==> src/rtl/lt_adc_result_reader_if.sv <==
// Serial link between the result reader and the LT ADC.
// The reader drives chip select, serial clock and serial data in; the converter drives sdout.
interface lt_adc_result_reader_if;
    logic cs;
    logic sclk;
    logic sdin;
    logic sdout;

    modport master (output cs, output sclk, output sdin, input sdout);
    modport slave  (input cs, input sclk, input sdin, output sdout);
endinterface

==> src/rtl/lt_adc_result_reader.sv <==
// Polls the LT ADC end-of-conversion flag, clocks out one 32-bit result frame while
// shifting the config word back in, and presents the decoded result with a valid strobe.
module lt_adc_result_reader #(
    parameter int CLK_DIV  = 5,
    parameter int POLL_LOW = 4,
    parameter int POLL_GAP = 500,
    parameter int TIMEOUT  = 20000
) (
    input  logic                          sys_clk,
    input  logic                          rst,
    input  logic                          enable,
    input  logic [31:0]                   cfg_word,
    lt_adc_result_reader_if.master        spi,
    output logic                          out_valid,
    output logic [23:0]                   out_code,
    output logic                          out_sign,
    output logic                          out_ovr,
    output logic                          out_udr,
    output logic                          out_err,
    output logic                          timeout
);

    // state  | meaning
    // IDLE   | link parked, waiting for enable
    // POLL   | cs low, EOC sampled on the last cycle
    // GAP    | cs high between polls / after a frame
    // SHIFT  | 32 sclk periods, full-duplex frame transfer
    // DONE   | one cycle: result registers loaded, out_valid high
    typedef enum logic [2:0] {
        S_IDLE  = 3'd0,
        S_POLL  = 3'd1,
        S_GAP   = 3'd2,
        S_SHIFT = 3'd3,
        S_DONE  = 3'd4
    } state_t;

    localparam int                FAIL_W   = $clog2(TIMEOUT + 1);
    localparam logic [FAIL_W-1:0] FAIL_MAX = FAIL_W'(TIMEOUT);
    localparam logic [15:0]       LOW_LOAD = 16'(POLL_LOW - 1);
    localparam logic [15:0]       GAP_LOAD = 16'(POLL_GAP - 1);
    localparam logic [15:0]       DIV_LOAD = 16'(CLK_DIV - 1);

    state_t              state_q, state_d;
    logic [15:0]         timer_q, timer_d;
    logic [4:0]          bit_idx_q, bit_idx_d;
    logic [30:0]         cfg_q, cfg_d;
    logic [30:4]         frame_q, frame_d;
    logic [FAIL_W-1:0]   fail_q, fail_d;
    logic                timeout_q, timeout_d;
    logic                cs_q, cs_d;
    logic                sclk_q, sclk_d;
    logic                sdin_q, sdin_d;
    logic                valid_q, valid_d;
    logic [23:0]         code_q, code_d;
    logic                sign_q, sign_d;
    logic                ovr_q, ovr_d;
    logic                udr_q, udr_d;
    logic                err_q, err_d;
    logic                timer_tc;

    assign timer_tc = (timer_q == 16'd0);

    always_ff @(posedge sys_clk) begin
        if (rst) begin
            state_q   <= S_IDLE;
            timer_q   <= 16'd0;
            bit_idx_q <= 5'd0;
            cfg_q     <= '0;
            frame_q   <= '0;
            fail_q    <= '0;
            timeout_q <= 1'b0;
            cs_q      <= 1'b1;
            sclk_q    <= 1'b0;
            sdin_q    <= 1'b0;
            valid_q   <= 1'b0;
            code_q    <= 24'd0;
            sign_q    <= 1'b0;
            ovr_q     <= 1'b0;
            udr_q     <= 1'b0;
            err_q     <= 1'b0;
        end else begin
            state_q   <= state_d;
            timer_q   <= timer_d;
            bit_idx_q <= bit_idx_d;
            cfg_q     <= cfg_d;
            frame_q   <= frame_d;
            fail_q    <= fail_d;
            timeout_q <= timeout_d;
            cs_q      <= cs_d;
            sclk_q    <= sclk_d;
            sdin_q    <= sdin_d;
            valid_q   <= valid_d;
            code_q    <= code_d;
            sign_q    <= sign_d;
            ovr_q     <= ovr_d;
            udr_q     <= udr_d;
            err_q     <= err_d;
        end
    end

    always_comb begin
        state_d = state_q;
        case (state_q)
            S_IDLE:  if (enable) state_d = S_POLL;
            S_POLL:  if (timer_tc) state_d = spi.sdout ? S_GAP : S_SHIFT;
            S_GAP:   if (timer_tc) state_d = enable ? S_POLL : S_IDLE;
            S_SHIFT: if (timer_tc && sclk_q && (bit_idx_q == 5'd0)) state_d = S_DONE;
            S_DONE:  state_d = S_GAP;
            default: state_d = S_IDLE;
        endcase
    end

    always_comb begin
        timer_d   = timer_tc ? timer_q : timer_q - 16'd1;
        bit_idx_d = bit_idx_q;
        cfg_d     = cfg_q;
        frame_d   = frame_q;
        fail_d    = fail_q;
        sclk_d    = sclk_q;
        sdin_d    = sdin_q;
        valid_d   = 1'b0;
        code_d    = code_q;
        sign_d    = sign_q;
        ovr_d     = ovr_q;
        udr_d     = udr_q;
        err_d     = err_q;

        case (state_q)
            S_IDLE: if (state_d == S_POLL) timer_d = LOW_LOAD;
            S_POLL: begin
                if (timer_tc) begin
                    if (spi.sdout) begin
                        timer_d = GAP_LOAD;
                        if (fail_q != FAIL_MAX) fail_d = fail_q + FAIL_W'(1);
                    end else begin
                        timer_d   = DIV_LOAD;
                        cfg_d     = cfg_word[30:0];
                        bit_idx_d = 5'd31;
                        sdin_d    = cfg_word[31];
                        fail_d    = '0;
                    end
                end
            end
            S_GAP: if (state_d == S_POLL) timer_d = LOW_LOAD;
            S_SHIFT: begin
                if (timer_tc) begin
                    timer_d = DIV_LOAD;
                    sclk_d  = ~sclk_q;
                    if (!sclk_q) begin
                        // Bit 31 is the EOC marker and bits 3:0 carry no result, so only 30:4 are kept.
                        if ((bit_idx_q >= 5'd4) && (bit_idx_q <= 5'd30)) frame_d[bit_idx_q] = spi.sdout;
                    end else if (bit_idx_q != 5'd0) begin
                        bit_idx_d = bit_idx_q - 5'd1;
                        sdin_d    = cfg_q[bit_idx_q - 5'd1];
                    end else begin
                        valid_d = 1'b1;
                        code_d  = frame_q[27:4];
                        sign_d  = frame_q[29];
                        ovr_d   = frame_q[29] & frame_q[28];
                        udr_d   = ~frame_q[29] & ~frame_q[28];
                        err_d   = frame_q[30];
                    end
                end
            end
            S_DONE:  timer_d = GAP_LOAD;
            default: ;
        endcase

        if (state_d != S_SHIFT) begin
            sclk_d = 1'b0;
            sdin_d = 1'b0;
        end
        cs_d      = !((state_d == S_POLL) || (state_d == S_SHIFT));
        timeout_d = timeout_q | (fail_d == FAIL_MAX);
    end

    assign spi.cs    = cs_q;
    assign spi.sclk  = sclk_q;
    assign spi.sdin  = sdin_q;
    assign out_valid = valid_q;
    assign out_code  = code_q;
    assign out_sign  = sign_q;
    assign out_ovr   = ovr_q;
    assign out_udr   = udr_q;
    assign out_err   = err_q;
    assign timeout   = timeout_q;

endmodule

==> src/flat_wrapper.sv <==
// flat-port wrapper written by rule: the top's interface ports become plain ports
module lt_adc_result_reader_flat 
#(
    parameter int CLK_DIV  = 5,
    parameter int POLL_LOW = 4,
    parameter int POLL_GAP = 500,
    parameter int TIMEOUT  = 20000
)
  (sys_clk, rst, enable, cfg_word, out_valid, out_code, out_sign, out_ovr, out_udr, out_err, timeout, spi_cs, spi_sclk, spi_sdin, spi_sdout);
  lt_adc_result_reader_if spi_i ();
  input  logic sys_clk;
  input  logic rst;
  input  logic enable;
  input  logic [31:0] cfg_word;
  output logic out_valid;
  output logic [23:0] out_code;
  output logic out_sign;
  output logic out_ovr;
  output logic out_udr;
  output logic out_err;
  output logic timeout;
  output wire logic [$bits(spi_i.cs)-1:0] spi_cs;
  output wire logic [$bits(spi_i.sclk)-1:0] spi_sclk;
  output wire logic [$bits(spi_i.sdin)-1:0] spi_sdin;
  input wire logic [$bits(spi_i.sdout)-1:0] spi_sdout;
  assign spi_cs = spi_i.cs;
  assign spi_sclk = spi_i.sclk;
  assign spi_sdin = spi_i.sdin;
  assign spi_i.sdout = spi_sdout;
  lt_adc_result_reader #(.CLK_DIV(CLK_DIV), .POLL_LOW(POLL_LOW), .POLL_GAP(POLL_GAP), .TIMEOUT(TIMEOUT)) u_core (.sys_clk(sys_clk), .rst(rst), .enable(enable), .cfg_word(cfg_word), .spi(spi_i), .out_valid(out_valid), .out_code(out_code), .out_sign(out_sign), .out_ovr(out_ovr), .out_udr(out_udr), .out_err(out_err), .timeout(timeout));
endmodule
==> config.mk <==
export PLATFORM = ihp-sg13g2
export DESIGN_NAME = lt_adc_result_reader_flat
export DESIGN_NICKNAME = d
export VERILOG_FILES = /design/src/rtl/lt_adc_result_reader_if.sv /design/src/rtl/lt_adc_result_reader.sv /design/src/flat_wrapper.sv
export SDC_FILE = /design/constraint.sdc
export NUM_CORES = 1
export LEC_CHECK = 0
export BUFFER_PORTS_ARGS = -buffer_cell sg13g2_buf_2
export CORE_ASPECT_RATIO = 0.6
export CORE_MARGIN = 25
export CORE_UTILIZATION = 55
export CTS_BUF_LIST = sg13g2_buf_8
export DETAILED_ROUTE_END_ITERATION = 16
export GPL_ROUTABILITY_DRIVEN = 1
export PLACE_DENSITY = 0.88
export SLEW_MARGIN = 40
export SYNTH_ARGS = -nofsm -noshare
export SYNTH_HDL_FRONTEND = slang
export SYNTH_SLANG_ARGS = --single-unit
==> constraint.sdc <==
create_clock -name sys_clk -period 1.55 [get_ports sys_clk]
set_input_delay 0.0775 -clock sys_clk [delete_from_list [all_inputs] [get_ports sys_clk]]
set_output_delay 0.0775 -clock sys_clk [all_outputs]
set_load 0.02 [all_outputs]
== Word-level counts from Yosys, hierarchy flattened ==
Cells that the tools add are included.
Word-level totals
  register bits after elaboration: 130
  word-level logic and storage cells: 102
Operators by class
  add/sub/neg operators: 3
  order comparisons: 5
  equality and inequality tests: 14
  mux-type cells: 35
  bitwise operators: 10
  reduce and logical (&&, ||, !) cells: 19
Operators with widths (count)
  2-to-1 mux 16 bit: 4
  one-hot mux 16 bit (4 select lines): 1
  2-to-1 mux 15 bit: 4
  bitwise mux 27 bit: 1
  2-to-1 mux 5 bit: 5
  zero test 16 bit: 1
  subtractor 16 x 1 -> 16 bit (second input constant): 1
  adder 15 x 1 -> 15 bit (second input constant): 1
  == test 15 bit (second input constant): 1
  != test 15 bit (second input constant): 1
  one-hot mux 3 bit (5 select lines): 1
  less-than comparator 5 x 6 -> 1 bit (second input constant): 2
  2-to-1 mux 3 bit: 4
  2-to-1 mux 1 bit: 10
  one-hot mux 5 bit (2 select lines): 1
  == test 3 x 2 -> 1 bit (second input constant): 3
  2-to-1 mux 9 bit: 1
  != test 2 x 1 -> 1 bit (second input constant): 4
  AND reduction 4 bit: 2
  inverter 1 bit: 7
  == test 3 x 1 -> 1 bit (second input constant): 2
  AND reduction 6 bit: 1
  binary-select mux 1 bit (select 5 bit): 1
  demux 1 bit (select 5 bit): 1
  other kinds (21): 26

== Logic depth before layout (Yosys ltp) ==
Gate-level depths: netlist (run 1).
  depth in word-level cells: 8
  depth in mapped cells: 10

== Worst setup path before layout (run 1) ==
No wires, ideal clock.
  path kind: register to register
  start: register u_core.timer_q[0]
  end: register u_core.frame_q[24] (netlist name)
  library setup time: 122 ps
  arrival time: 1450 ps
  slack: -23 ps
  stages on the path, launching flop included: 10
  buffers on the path: 2
  period minus slack after synthesis: 1573 ps
  path through: dfrbpq_1 > or4_1 > or4_1 > buf_4 > or4_1 > buf_4 > nor2_2 > nand3_1 > nor2_1 > mux2_1
On the way
  longest elaborated chain between the ends: 2
RTL lines
  start, declared: RTL line lt_adc_result_reader.sv:44  | logic [15:0] timer_q, timer_d;
  start signal, assigned: RTL line lt_adc_result_reader.sv:83  | timer_q <= timer_d;
  zero test 16 bit: RTL line lt_adc_result_reader.sv:61  | assign timer_tc = (timer_q == 16'd0);
  AND reduction 4 bit (no line)
  end signal, assigned: RTL line lt_adc_result_reader.sv:86  | frame_q <= frame_d;
  end, declared: RTL line lt_adc_result_reader.sv:47  | logic [30:4] frame_q, frame_d;
No other way between the ends.
A chain may end at the register's enable or synchronous reset.

== Final worst setup path (run 1) ==
  start: register u_core.timer_q[3]
  end: register u_core.frame_q[10] (netlist name)
The elaborated chain is that of the path after synthesis.

==> impl_metrics.tcl, run 1 <==
set metrics [dict create \
    critPathLaunchType "flop" \
    placed_area_sq_um 14700 \
    drc_errors 0 \
    powerDensity_nw_per_um2 644 \
    ant_nets 0 \
    period_share 1.10 \
    coreArea_sq_um 22000 \
    critPathMaxFanout 3 \
    rsz0062_at_grt "yes" \
    fin_crit_ns 1.71 \
    ir_drop_uv 8790 \
    antenna_found_initial 0 \
    grtUsageTotal 0.0935 \
    diodes 0 \
    violations "fanout limit, setup timing" \
    clock_latency_ns 0.30 \
    metal2_usage 0.227 \
    grt_most_used_layer "Metal2" \
    setup_viol 53 \
    end_kind "flop" \
    maxCapViolations 0 \
    totalWireLength_microns 30300 \
    p_leak_nw 439 \
    synth.area.top_cells "dfrbpq_1, nand2_1, a21oi_1" \
    clk_pin_slew_worst_paths_ns 0.02 \
    dominantRegCellSynth "dfrbpq_1" \
    vias 7091 \
    dieArea_sq_um 40700 \
    dpl.hpwl_microns 20300 \
    fin_area_sq_um 17000 \
    hold_ws_ns 0.104 \
    worstPathArrival_ns 1.88 \
    first_pass_iters 5 \
    clock_path_buffers 3 \
    cts_sinks 130 \
    path_cells "or4_1 -> or4_1 -> buf_4 -> or4_1 -> buf_1 -> nor4_2 -> buf_2 -> nand2_1 -> mux2_1" \
    synth_common_cells "nand2_1, dfrbpq_1, a21oi_1, o21ai_1, nor2_1" \
    ctsHtreeMaxLevel 5 \
    netlist_area_sq_um 12500 \
    final_nets 1207 \
    slew_headroom 0.854 \
    synth_area_leader_cell "dfrbpq_1" \
    status "finished, violations left" \
    synthCells 788 \
    drive_gt1_frac 0.192 \
    total_power_mw 10.9 \
    drv_fanout 1 \
    wl_per_cell_microns 25.9 \
    post-synth-top-count-cell "nand2_1" \
    tap_cells 0 \
    synth_area_per_cell_sq_um 15.8 \
    slowest_stage "or4_1" \
    initial_utilization 0.567 \
    syn2layout_area_growth_pct 36.1 \
    tightestPinTransition_ns 0.366 \
    grt_pass1_vias 6964 \
    crit_type "flop to flop" \
    grt_max_degree 17 \
    finalClockSkew_ns 0.00834 \
    gp_congestion 0.510 \
    cts_tree "done" \
    ys_warn_count 1 \
    required_ns 1.73 \
    fmax_ghz 0.586 \
    grt_use_metal4 0.00242 \
    cpMostUsedCell "or4_1" \
    numCtsBuffers 49 \
    pre_cts_ws_ns -0.113 \
    setup_ws_ns -0.156 \
    critPathMaxStageDelay_ns 0.23 \
    dr.first_iter.drc_count 622 \
    metal3_usage 0.152 \
    io_pins 69 \
    seq_area_frac_synth 0.510 \
    grt_pass1_wl_microns 45500 \
    ys_ff_latch 130 \
    io_buffers 68 \
    die_x_microns 244 \
    hold_path_class "input port to flop" \
    root_buffer "buf_8" \
    fp-row-count 30 \
    vias_per_cell 6.06 \
    fp.dieH_microns 167 \
    finalMaxSlewViolations 0 \
    overflow 0 \
    hold_violations 0 \
    synth_top_area_frac 0.510 \
    synth_cell_types 35 \
]
metal layers:
layer	routed length [microns]	share of wire	up-vias
Metal4	2070	0.068	8
Metal1	-	-	3465
Metal5	23	0.00076	-
Metal3	13300	0.44	367
Metal2	14900	0.49	3251
critical path: cells and delay by family, from the launching register on:
| kind | cells | cell delay [ns] |
|---|---|---|
| buffers and inverters | 3 | 0.33 |
| muxes | 1 | 0.15 |
| and+or+nand+nor | 5 | 0.92 |
| DFF | 1 | 0.18 |
stage by stage:
| step | setup TNS [ns] | cells | util |
|---|---|---|---|
| 6_report | -3.12 | 1171 | 0.772 |
| 5_1_grt | -12.02 | 1171 | 0.772 |
| 4_1_cts | -0.360 | 1162 | 0.754 |
| 3_3_place_gp | -1.39 | 1060 | 0.667 |
| 3_5_place_dp | -3.88 | 1060 | 0.667 |
| 2_1_floorplan | 0 | 917 | - |
placed cells by master, fill, tap and decap left out, types with 19 or more instances in the layout:
master         synthesis  final
a21oi_1              109     96
buf_1                 48    117
buf_2                 16     97
buf_8                  1     63
dfrbpq_1             130    130
dlygate4sd3_1          0     32
inv_1                 17     19
nand2_1              149    143
nand3_1               29     29
nor2_1                51     44
nor2b_1               21     21
o21ai_1               55     55
tiehi                  1    130
area by class of cell:
type | count | area, sq um
Sequential cell | 130 | 6370
Inverter | 17 | 92.5
Fill cell | 879 | 5010
Clock inverter | 2 | 10.9
Tie cell | 130 | 943
Multi-Input combinational cell | 573 | 5690
Clock buffer | 49 | 1160
Timing Repair Buffer | 270 | 2730
logic make-up (layout without fill, tap and decap cells):
group,after synthesis,after routing,share of synthesized area
flip-flops,130,130,0.510
buffers and inverters,84,338,0.0512
AO/OA/AOI/OAI,182,182,0.136
XOR/XNOR,13,13,0.0151
other,1,130,0.000582
AND/OR/NAND/NOR,359,359,0.253
multiplexers,19,19,0.0340
path summary, 6_finish.rpt:
path                            startpoint                               to  slack, ns  depth (start not counted)
max           u_core.timer_q[3]$_SDFF_PP0_  u_core.frame_q[10]$_SDFFE_PP0P_      -0.16                          9
min                           cfg_word[31]     u_core.spi.sdin$_SDFFE_PP0P_       0.10                          4
max reg2reg   u_core.timer_q[3]$_SDFF_PP0_  u_core.frame_q[10]$_SDFFE_PP0P_      -0.16                          9
min reg2reg  u_core.cfg_q[28]$_SDFFE_PP0P_    u_core.cfg_q[28]$_SDFFE_PP0P_       0.29                          2
registers in the layout, indices dropped and copies added (netlist names), 3 cells and up:
| name | count |
|---|---|
| u_core.fail_q | 15 |
| u_core.state_q | 3 |
| u_core.cfg_q | 31 |
| u_core.out_code | 24 |
| u_core.timer_q | 16 |
| u_core.frame_q | 27 |
| u_core.bit_idx_q | 5 |
where the power goes:
part	total, mW	internal [mW]	switching, mW
sequential	5.00	4.90	0.109
combinational	2.50	1.09	1.41
clock	3.43	2.31	1.12
total	10.9	8.29	2.65
what timing repair did:
| action | 4_1_cts | 5_1_grt |
|---|---|---|
| hold endpoints to repair | 33 | 0 |
| hold buffers | 32 | 0 |
| cloned | 0 | 0 |
| setup endpoints to repair | 88 | 126 |
| pin swaps | 20 | 31 |
| setup buffers | 19 | 13 |
| resized for setup | 16 | 60 |
(Power assumes the default switching activity.)
==> inputs of run 2 (changes only) <==
--- a/config.mk
+++ b/config.mk
@@ -7,12 +7,13 @@
 export LEC_CHECK = 0
 export BUFFER_PORTS_ARGS = -buffer_cell sg13g2_buf_2
 export CORE_ASPECT_RATIO = 0.6
-export CORE_MARGIN = 25
+export CORE_MARGIN = 17
 export CORE_UTILIZATION = 55
 export CTS_BUF_LIST = sg13g2_buf_8
 export DETAILED_ROUTE_END_ITERATION = 16
 export GPL_ROUTABILITY_DRIVEN = 1
 export PLACE_DENSITY = 0.88
+export SKIP_CTS_REPAIR_TIMING = 1
 export SLEW_MARGIN = 40
 export SYNTH_ARGS = -nofsm -noshare
 export SYNTH_HDL_FRONTEND = slang
==> run 2 against run 1 <==
Against the previous run: the flow still finishes with violations (fanout limit, setup timing); critical path depth up 1; clock power is 1% higher; total power rose by 2.2%; hold slack better by 0.012 ns; final cell count is 0.60% lower; count of clock-buffer cells in the layout unchanged; wire length up 6.9%; critical path type unchanged; highest routed layer unchanged.
==> impl_metrics.tcl, run 2 (synthesis gave the netlist of run 1 again) <==
set metrics [dict create \
    largest-register "u_core.cfg_q" \
    drv_fanout 1 \
    diodes 0 \
    maxCapViolations 0 \
    first_pass_iters 5 \
    wl_metal2_microns 16000 \
    wl_per_cell_microns 27.8 \
    crit_start "u_core.timer_q[8]$_SDFF_PP0_" \
    hold_path_class "input port to flop" \
    numCtsBuffers 49 \
    dpl.hpwl_microns 19400 \
    syn2layout_area_growth_pct 42.6 \
    cts_sinks 130 \
    initial_utilization 0.567 \
    setup_viol 119 \
    clk_pin_slew_worst_paths_ns 0.03 \
    ctsHtreeMaxLevel 5 \
    rsz0062_at_grt "yes" \
    dr_wl_metal4_microns 2380 \
    final_cells 1164 \
    critPathLaunchType "flop" \
    p_leak_nw 423 \
    vias_per_cell 6.16 \
    fillers 751 \
    end_kind "flop" \
    powerDensity_nw_per_um2 628 \
    crit_type "flop to flop" \
    grt_max_degree 17 \
    ir_drop_uv 29800 \
    overflow 0 \
    finalClockSkew_ns 0.00774 \
    grtUsageTotal 0.103 \
    drc_errors 0 \
    critPathMaxFanout 5 \
    fmax_ghz 0.551 \
    min-delay-start "rst" \
    cts_tree "done" \
    fin_crit_ns 1.81 \
    grt_pass1_wl_microns 41800 \
    io_buffers 68 \
    totalWireLength_microns 32400 \
    fp.dieH_microns 151 \
    gp_congestion 0.535 \
    period_share 1.17 \
    hold_ws_ns 0.116 \
    required_ns 1.71 \
    coreArea_sq_um 22000 \
    multiInputGateArea_sq_um 6140 \
    hold_violations 0 \
    status "finished, violations left" \
    root_buffer "buf_8" \
    r2r_start "u_core.timer_q[8]$_SDFF_PP0_" \
    worstPathArrival_ns 1.98 \
    drive_gt1_frac 0.290 \
    dieArea_sq_um 34400 \
    placed_cells 1047 \
    pre_cts_ws_ns -0.133 \
    r2r_setup_slack_ns -0.26 \
    fp-row-count 30 \
    dr.first_iter.drc_count 764 \
    routed-wl-metal3_microns 13900 \
    die_x_microns 228 \
    grt_pass1_vias 6699 \
    tightestPinTransition_ns 0.319 \
    final_nets 1200 \
    regArea_sq_um 6370 \
    antenna_found_initial 0 \
    placed_area_sq_um 14500 \
    tap_cells 0 \
    clock_path_buffers 3 \
    final_cell_mix "dfrbpq_1, tiehi, buf_1, buf_2, nand2_1" \
    clock_latency_ns 0.30 \
    setup_ws_ns -0.263 \
    fin_area_sq_um 17800 \
    violations "fanout limit, setup timing" \
    finalMaxSlewViolations 0 \
    ant_nets 0 \
    slew_headroom 0.873 \
    vias 7176 \
    io_pins 69 \
    largest_reg_flops 31 \
]
run 2: changes by cell type in the layout (fill, tap and decap cells not counted), moves of 7 or more:
cell / before / now
a21oi_2: 13 / 59
buf_8: 63 / 74
a21oi_1: 96 / 50
nand2_1: 143 / 89
nand2_2: 8 / 62
buf_1: 117 / 101
buf_16: 0 / 7
run 2: stage by stage:
stage | setup TNS (ns) | util | total power, mW
after floorplan | 0 | - | 6.32
after global placement | -0.438 | 0.661 | 6.85
after detailed placement | -4.50 | 0.661 | 6.92
after CTS | -7.08 | 0.714 | 10.3
after global routing | -23.52 | 0.809 | 11.6
final | -16.33 | 0.809 | 11.2
run 2: layout make-up:
cell class	count	share of cell area
Sequential cell	130	0.358
Clock inverter	2	0.000612
Inverter	17	0.00520
Multi-Input combinational cell	573	0.345
Timing Repair Buffer	263	0.173
Clock buffer	49	0.0650
Tie cell	130	0.0530
run 2: per-layer routing:
layer	vias up	track usage	share of wire
Metal2	3319	0.235	0.49
Metal5	-	0	0.0022
Metal4	12	0.000657	0.074
Metal1	3443	-	-
Metal3	402	0.181	0.43
run 2: worst max-delay path, cell delays in order, from the launching register on:
cell and delay, ns:
dfrbpq_1 0.18, or4_1 0.23, buf_2 0.10, nor4_2 0.22, buf_2 0.17, nand4_1 0.22, buf_1 0.14, o21ai_1 0.06
nand3_1 0.11, mux2_1 0.14, o21ai_1 0.10
run 2: report_power, final:
group | switching (mW) | internal (mW)
combinational | 1.55 | 1.13
sequential | 0.129 | 4.90
clock | 1.16 | 2.31
total | 2.83 | 8.34
run 2: path summary, 6_finish.rpt:
kind                                                    endpoint  depth (start not counted)
worst max-delay path                   u_core.timeout$_SDFF_PP0_                         10
worst max register to register         u_core.timeout$_SDFF_PP0_                         10
worst min register to register     u_core.cfg_q[22]$_SDFFE_PP0P_                          2
worst min-delay path            u_core.bit_idx_q[4]$_SDFFE_PP0P_                          4
==> inputs of run 3 (changes only) <==
--- a/config.mk
+++ b/config.mk
@@ -5,14 +5,15 @@
 export SDC_FILE = /design/constraint.sdc
 export NUM_CORES = 1
 export LEC_CHECK = 0
+export ABC_AREA = 1
 export BUFFER_PORTS_ARGS = -buffer_cell sg13g2_buf_2
 export CORE_ASPECT_RATIO = 0.6
 export CORE_MARGIN = 17
-export CORE_UTILIZATION = 55
+export CORE_UTILIZATION = 54
 export CTS_BUF_LIST = sg13g2_buf_8
 export DETAILED_ROUTE_END_ITERATION = 16
 export GPL_ROUTABILITY_DRIVEN = 1
-export PLACE_DENSITY = 0.88
+export PLACE_DENSITY = 0.77
 export SKIP_CTS_REPAIR_TIMING = 1
 export SLEW_MARGIN = 40
 export SYNTH_ARGS = -nofsm -noshare
==> run 3 against run 2 <==
Against the previous run: the flow still finishes with violations (fanout limit, setup timing); via count down 2.6%; critical path type unchanged; synthesized cell count is 5.5% lower; largest cell class unchanged; design area down 2.3%.
==> impl_metrics.tcl, run 3 <==
set metrics [dict create \
    required_ns 1.71 \
    largest_reg_flops 31 \
    finalClockSkew_ns 0.0122 \
    fp.dieH_microns 147 \
    largest-register "u_core.cfg_q" \
    synth_common_cells "dfrbpq_1, a21oi_1, inv_1, o21ai_1, nand2_1" \
    synth_cell_types 28 \
    maxCapViolations 0 \
    powerDensity_nw_per_um2 698 \
    slew_headroom 0.874 \
    dieArea_sq_um 32600 \
    drv_fanout 1 \
    hold_violations 0 \
    setup_viol 130 \
    seq_area_frac_synth 0.557 \
    totalWireLength_microns 29900 \
    synth.area.top_cells "dfrbpq_1, a21oi_1, o21ai_1" \
    end_kind "flop" \
    die_x_microns 222 \
    antenna_found_initial 0 \
    ant_nets 0 \
    post-route-util 0.847 \
    coreArea_sq_um 20500 \
    cts_sinks 130 \
    p_leak_nw 359 \
    first_pass_iters 5 \
    tightestPinTransition_ns 0.317 \
    critPathLaunchType "flop" \
    placed_area_sq_um 14000 \
    period_share 1.49 \
    vias_per_cell 5.83 \
    synthCells 745 \
    drc_errors 0 \
    io_buffers 68 \
    final_nets 1233 \
    setup_ws_ns -0.758 \
    fin_crit_ns 2.31 \
    tap_cells 0 \
    clock_path_buffers 3 \
    fin_area_sq_um 17400 \
    final_common_cell "buf_1" \
    dominantRegCellSynth "dfrbpq_1" \
    violations "fanout limit, setup timing" \
    grt_pass1_vias 6144 \
    post-synth-top-count-cell "dfrbpq_1" \
    grt_max_degree 17 \
    fp-row-count 29 \
    dpl.hpwl_microns 16700 \
    rsz0062_at_grt "yes" \
    numCtsBuffers 49 \
    vias 6988 \
    clock_latency_ns 0.31 \
    cts_tree "done" \
    grtUsageTotal 0.0938 \
    gp_congestion 0.531 \
    final_cell_mix "buf_1, tiehi, dfrbpq_1, inv_1, buf_2" \
    io_pins 69 \
    overflow 0 \
    dr.first_iter.drc_count 693 \
    ys_warn_count 1 \
    initial_utilization 0.557 \
    clk_pin_slew_worst_paths_ns 0.03 \
    crit_type "flop to flop" \
    ys_ff_latch 130 \
    finalMaxSlewViolations 0 \
    hold_path_class "input port to flop" \
    diodes 0 \
    ctsHtreeMaxLevel 5 \
    worstPathArrival_ns 2.47 \
    wl_per_cell_microns 24.9 \
    syn2layout_area_growth_pct 52.0 \
    ir_drop_uv 15100 \
    critPathMaxFanout 4 \
    synth_area_leader_cell "dfrbpq_1" \
    root_buffer "buf_8" \
    synth_area_per_cell_sq_um 15.3 \
    drive_gt1_frac 0.265 \
    fmax_ghz 0.433 \
    netlist_area_sq_um 11400 \
    grt_pass1_wl_microns 36300 \
    status "finished, violations left" \
    synth_top_area_frac 0.557 \
]
==> run 3: report_power, final <==
group	switching (mW)	internal [mW]	total (mW)
logic	1.79	1.70	3.49
clock network	1.17	2.31	3.48
registers	0.139	5.02	5.16
==> run 3: routing by layer <==
metal   vias to the layer above  GRT usage  wire length [microns]
Metal5                        -          0                    122
Metal4                       18    0.00282                   2160
Metal3                      362      0.174                  12800
Metal2                     3229      0.201                  14800
Metal1                     3379          -                      -
==> run 3: final timing paths <==
kind / startpoint / end / slack [ns] / cells past startpoint
worst min-delay path: cfg_word[14] / u_core.cfg_q[14]$_SDFFE_PP0P_ / 0.009 / 3
worst max register to register: u_core.timer_q[0]$_SDFF_PP0_ / u_core.frame_q[25]$_SDFFE_PP0P_ / -0.76 / 17
worst min register to register: u_core.cfg_q[12]$_SDFFE_PP0P_ / u_core.cfg_q[12]$_SDFFE_PP0P_ / 0.29 / 2
worst max-delay path: u_core.timer_q[0]$_SDFF_PP0_ / u_core.frame_q[25]$_SDFFE_PP0P_ / -0.76 / 17
==> run 3: cells by family after synthesis <==
logic type | share of synthesized area
DFF | 0.557
and+or+nand+nor | 0.173
other | 0.000635
xor gates and xnor gates | 0.0114
AOI/OAI and AO/OA | 0.177
buffers and inverters | 0.0808
==> run 3: final cells by class <==
type	instances	area [sq um]
Clock buffer	49	1160
Clock inverter	3	16.3
Fill cell	670	3140
Inverter	116	677
Multi-Input combinational cell	460	4710
Sequential cell	130	6370
Tie cell	130	943
Timing Repair Buffer	310	3510
==> run 3: through the flow <==
step | power, mW | setup TNS, ns | worst slack (ns) | hold slack [ns] | instances
after floorplan | 6.27 | -66.60 | -0.645 | 0.218 | 874
after global placement | 6.95 | -37.08 | -0.395 | 0.277 | 1041
after detailed placement | 6.99 | -41.76 | -0.440 | 0.275 | 1041
after CTS | 10.4 | -49.76 | -0.501 | -0.0322 | 1093
after global routing | 12.6 | -91.68 | -0.931 | 0.00544 | 1198
final | 12.1 | -71.62 | -0.758 | 0.00908 | 1198
==> run 3: worst max-delay path: stages, from the launching register on <==
cell	delay (ns)
dfrbpq_2	0.18
nor2_2	0.08
nand4_1	0.16
nor3_2	0.12
nand4_1	0.20
nor3_2	0.14
nand4_1	0.12
buf_2	0.13
nor2_2	0.08
buf_8	0.09
inv_8	0.03
nor2_2	0.08
nand2_2	0.08
nor3_2	0.18
inv_1	0.10
nor2_2	0.15
a21oi_1	0.12
nor3_2	0.14
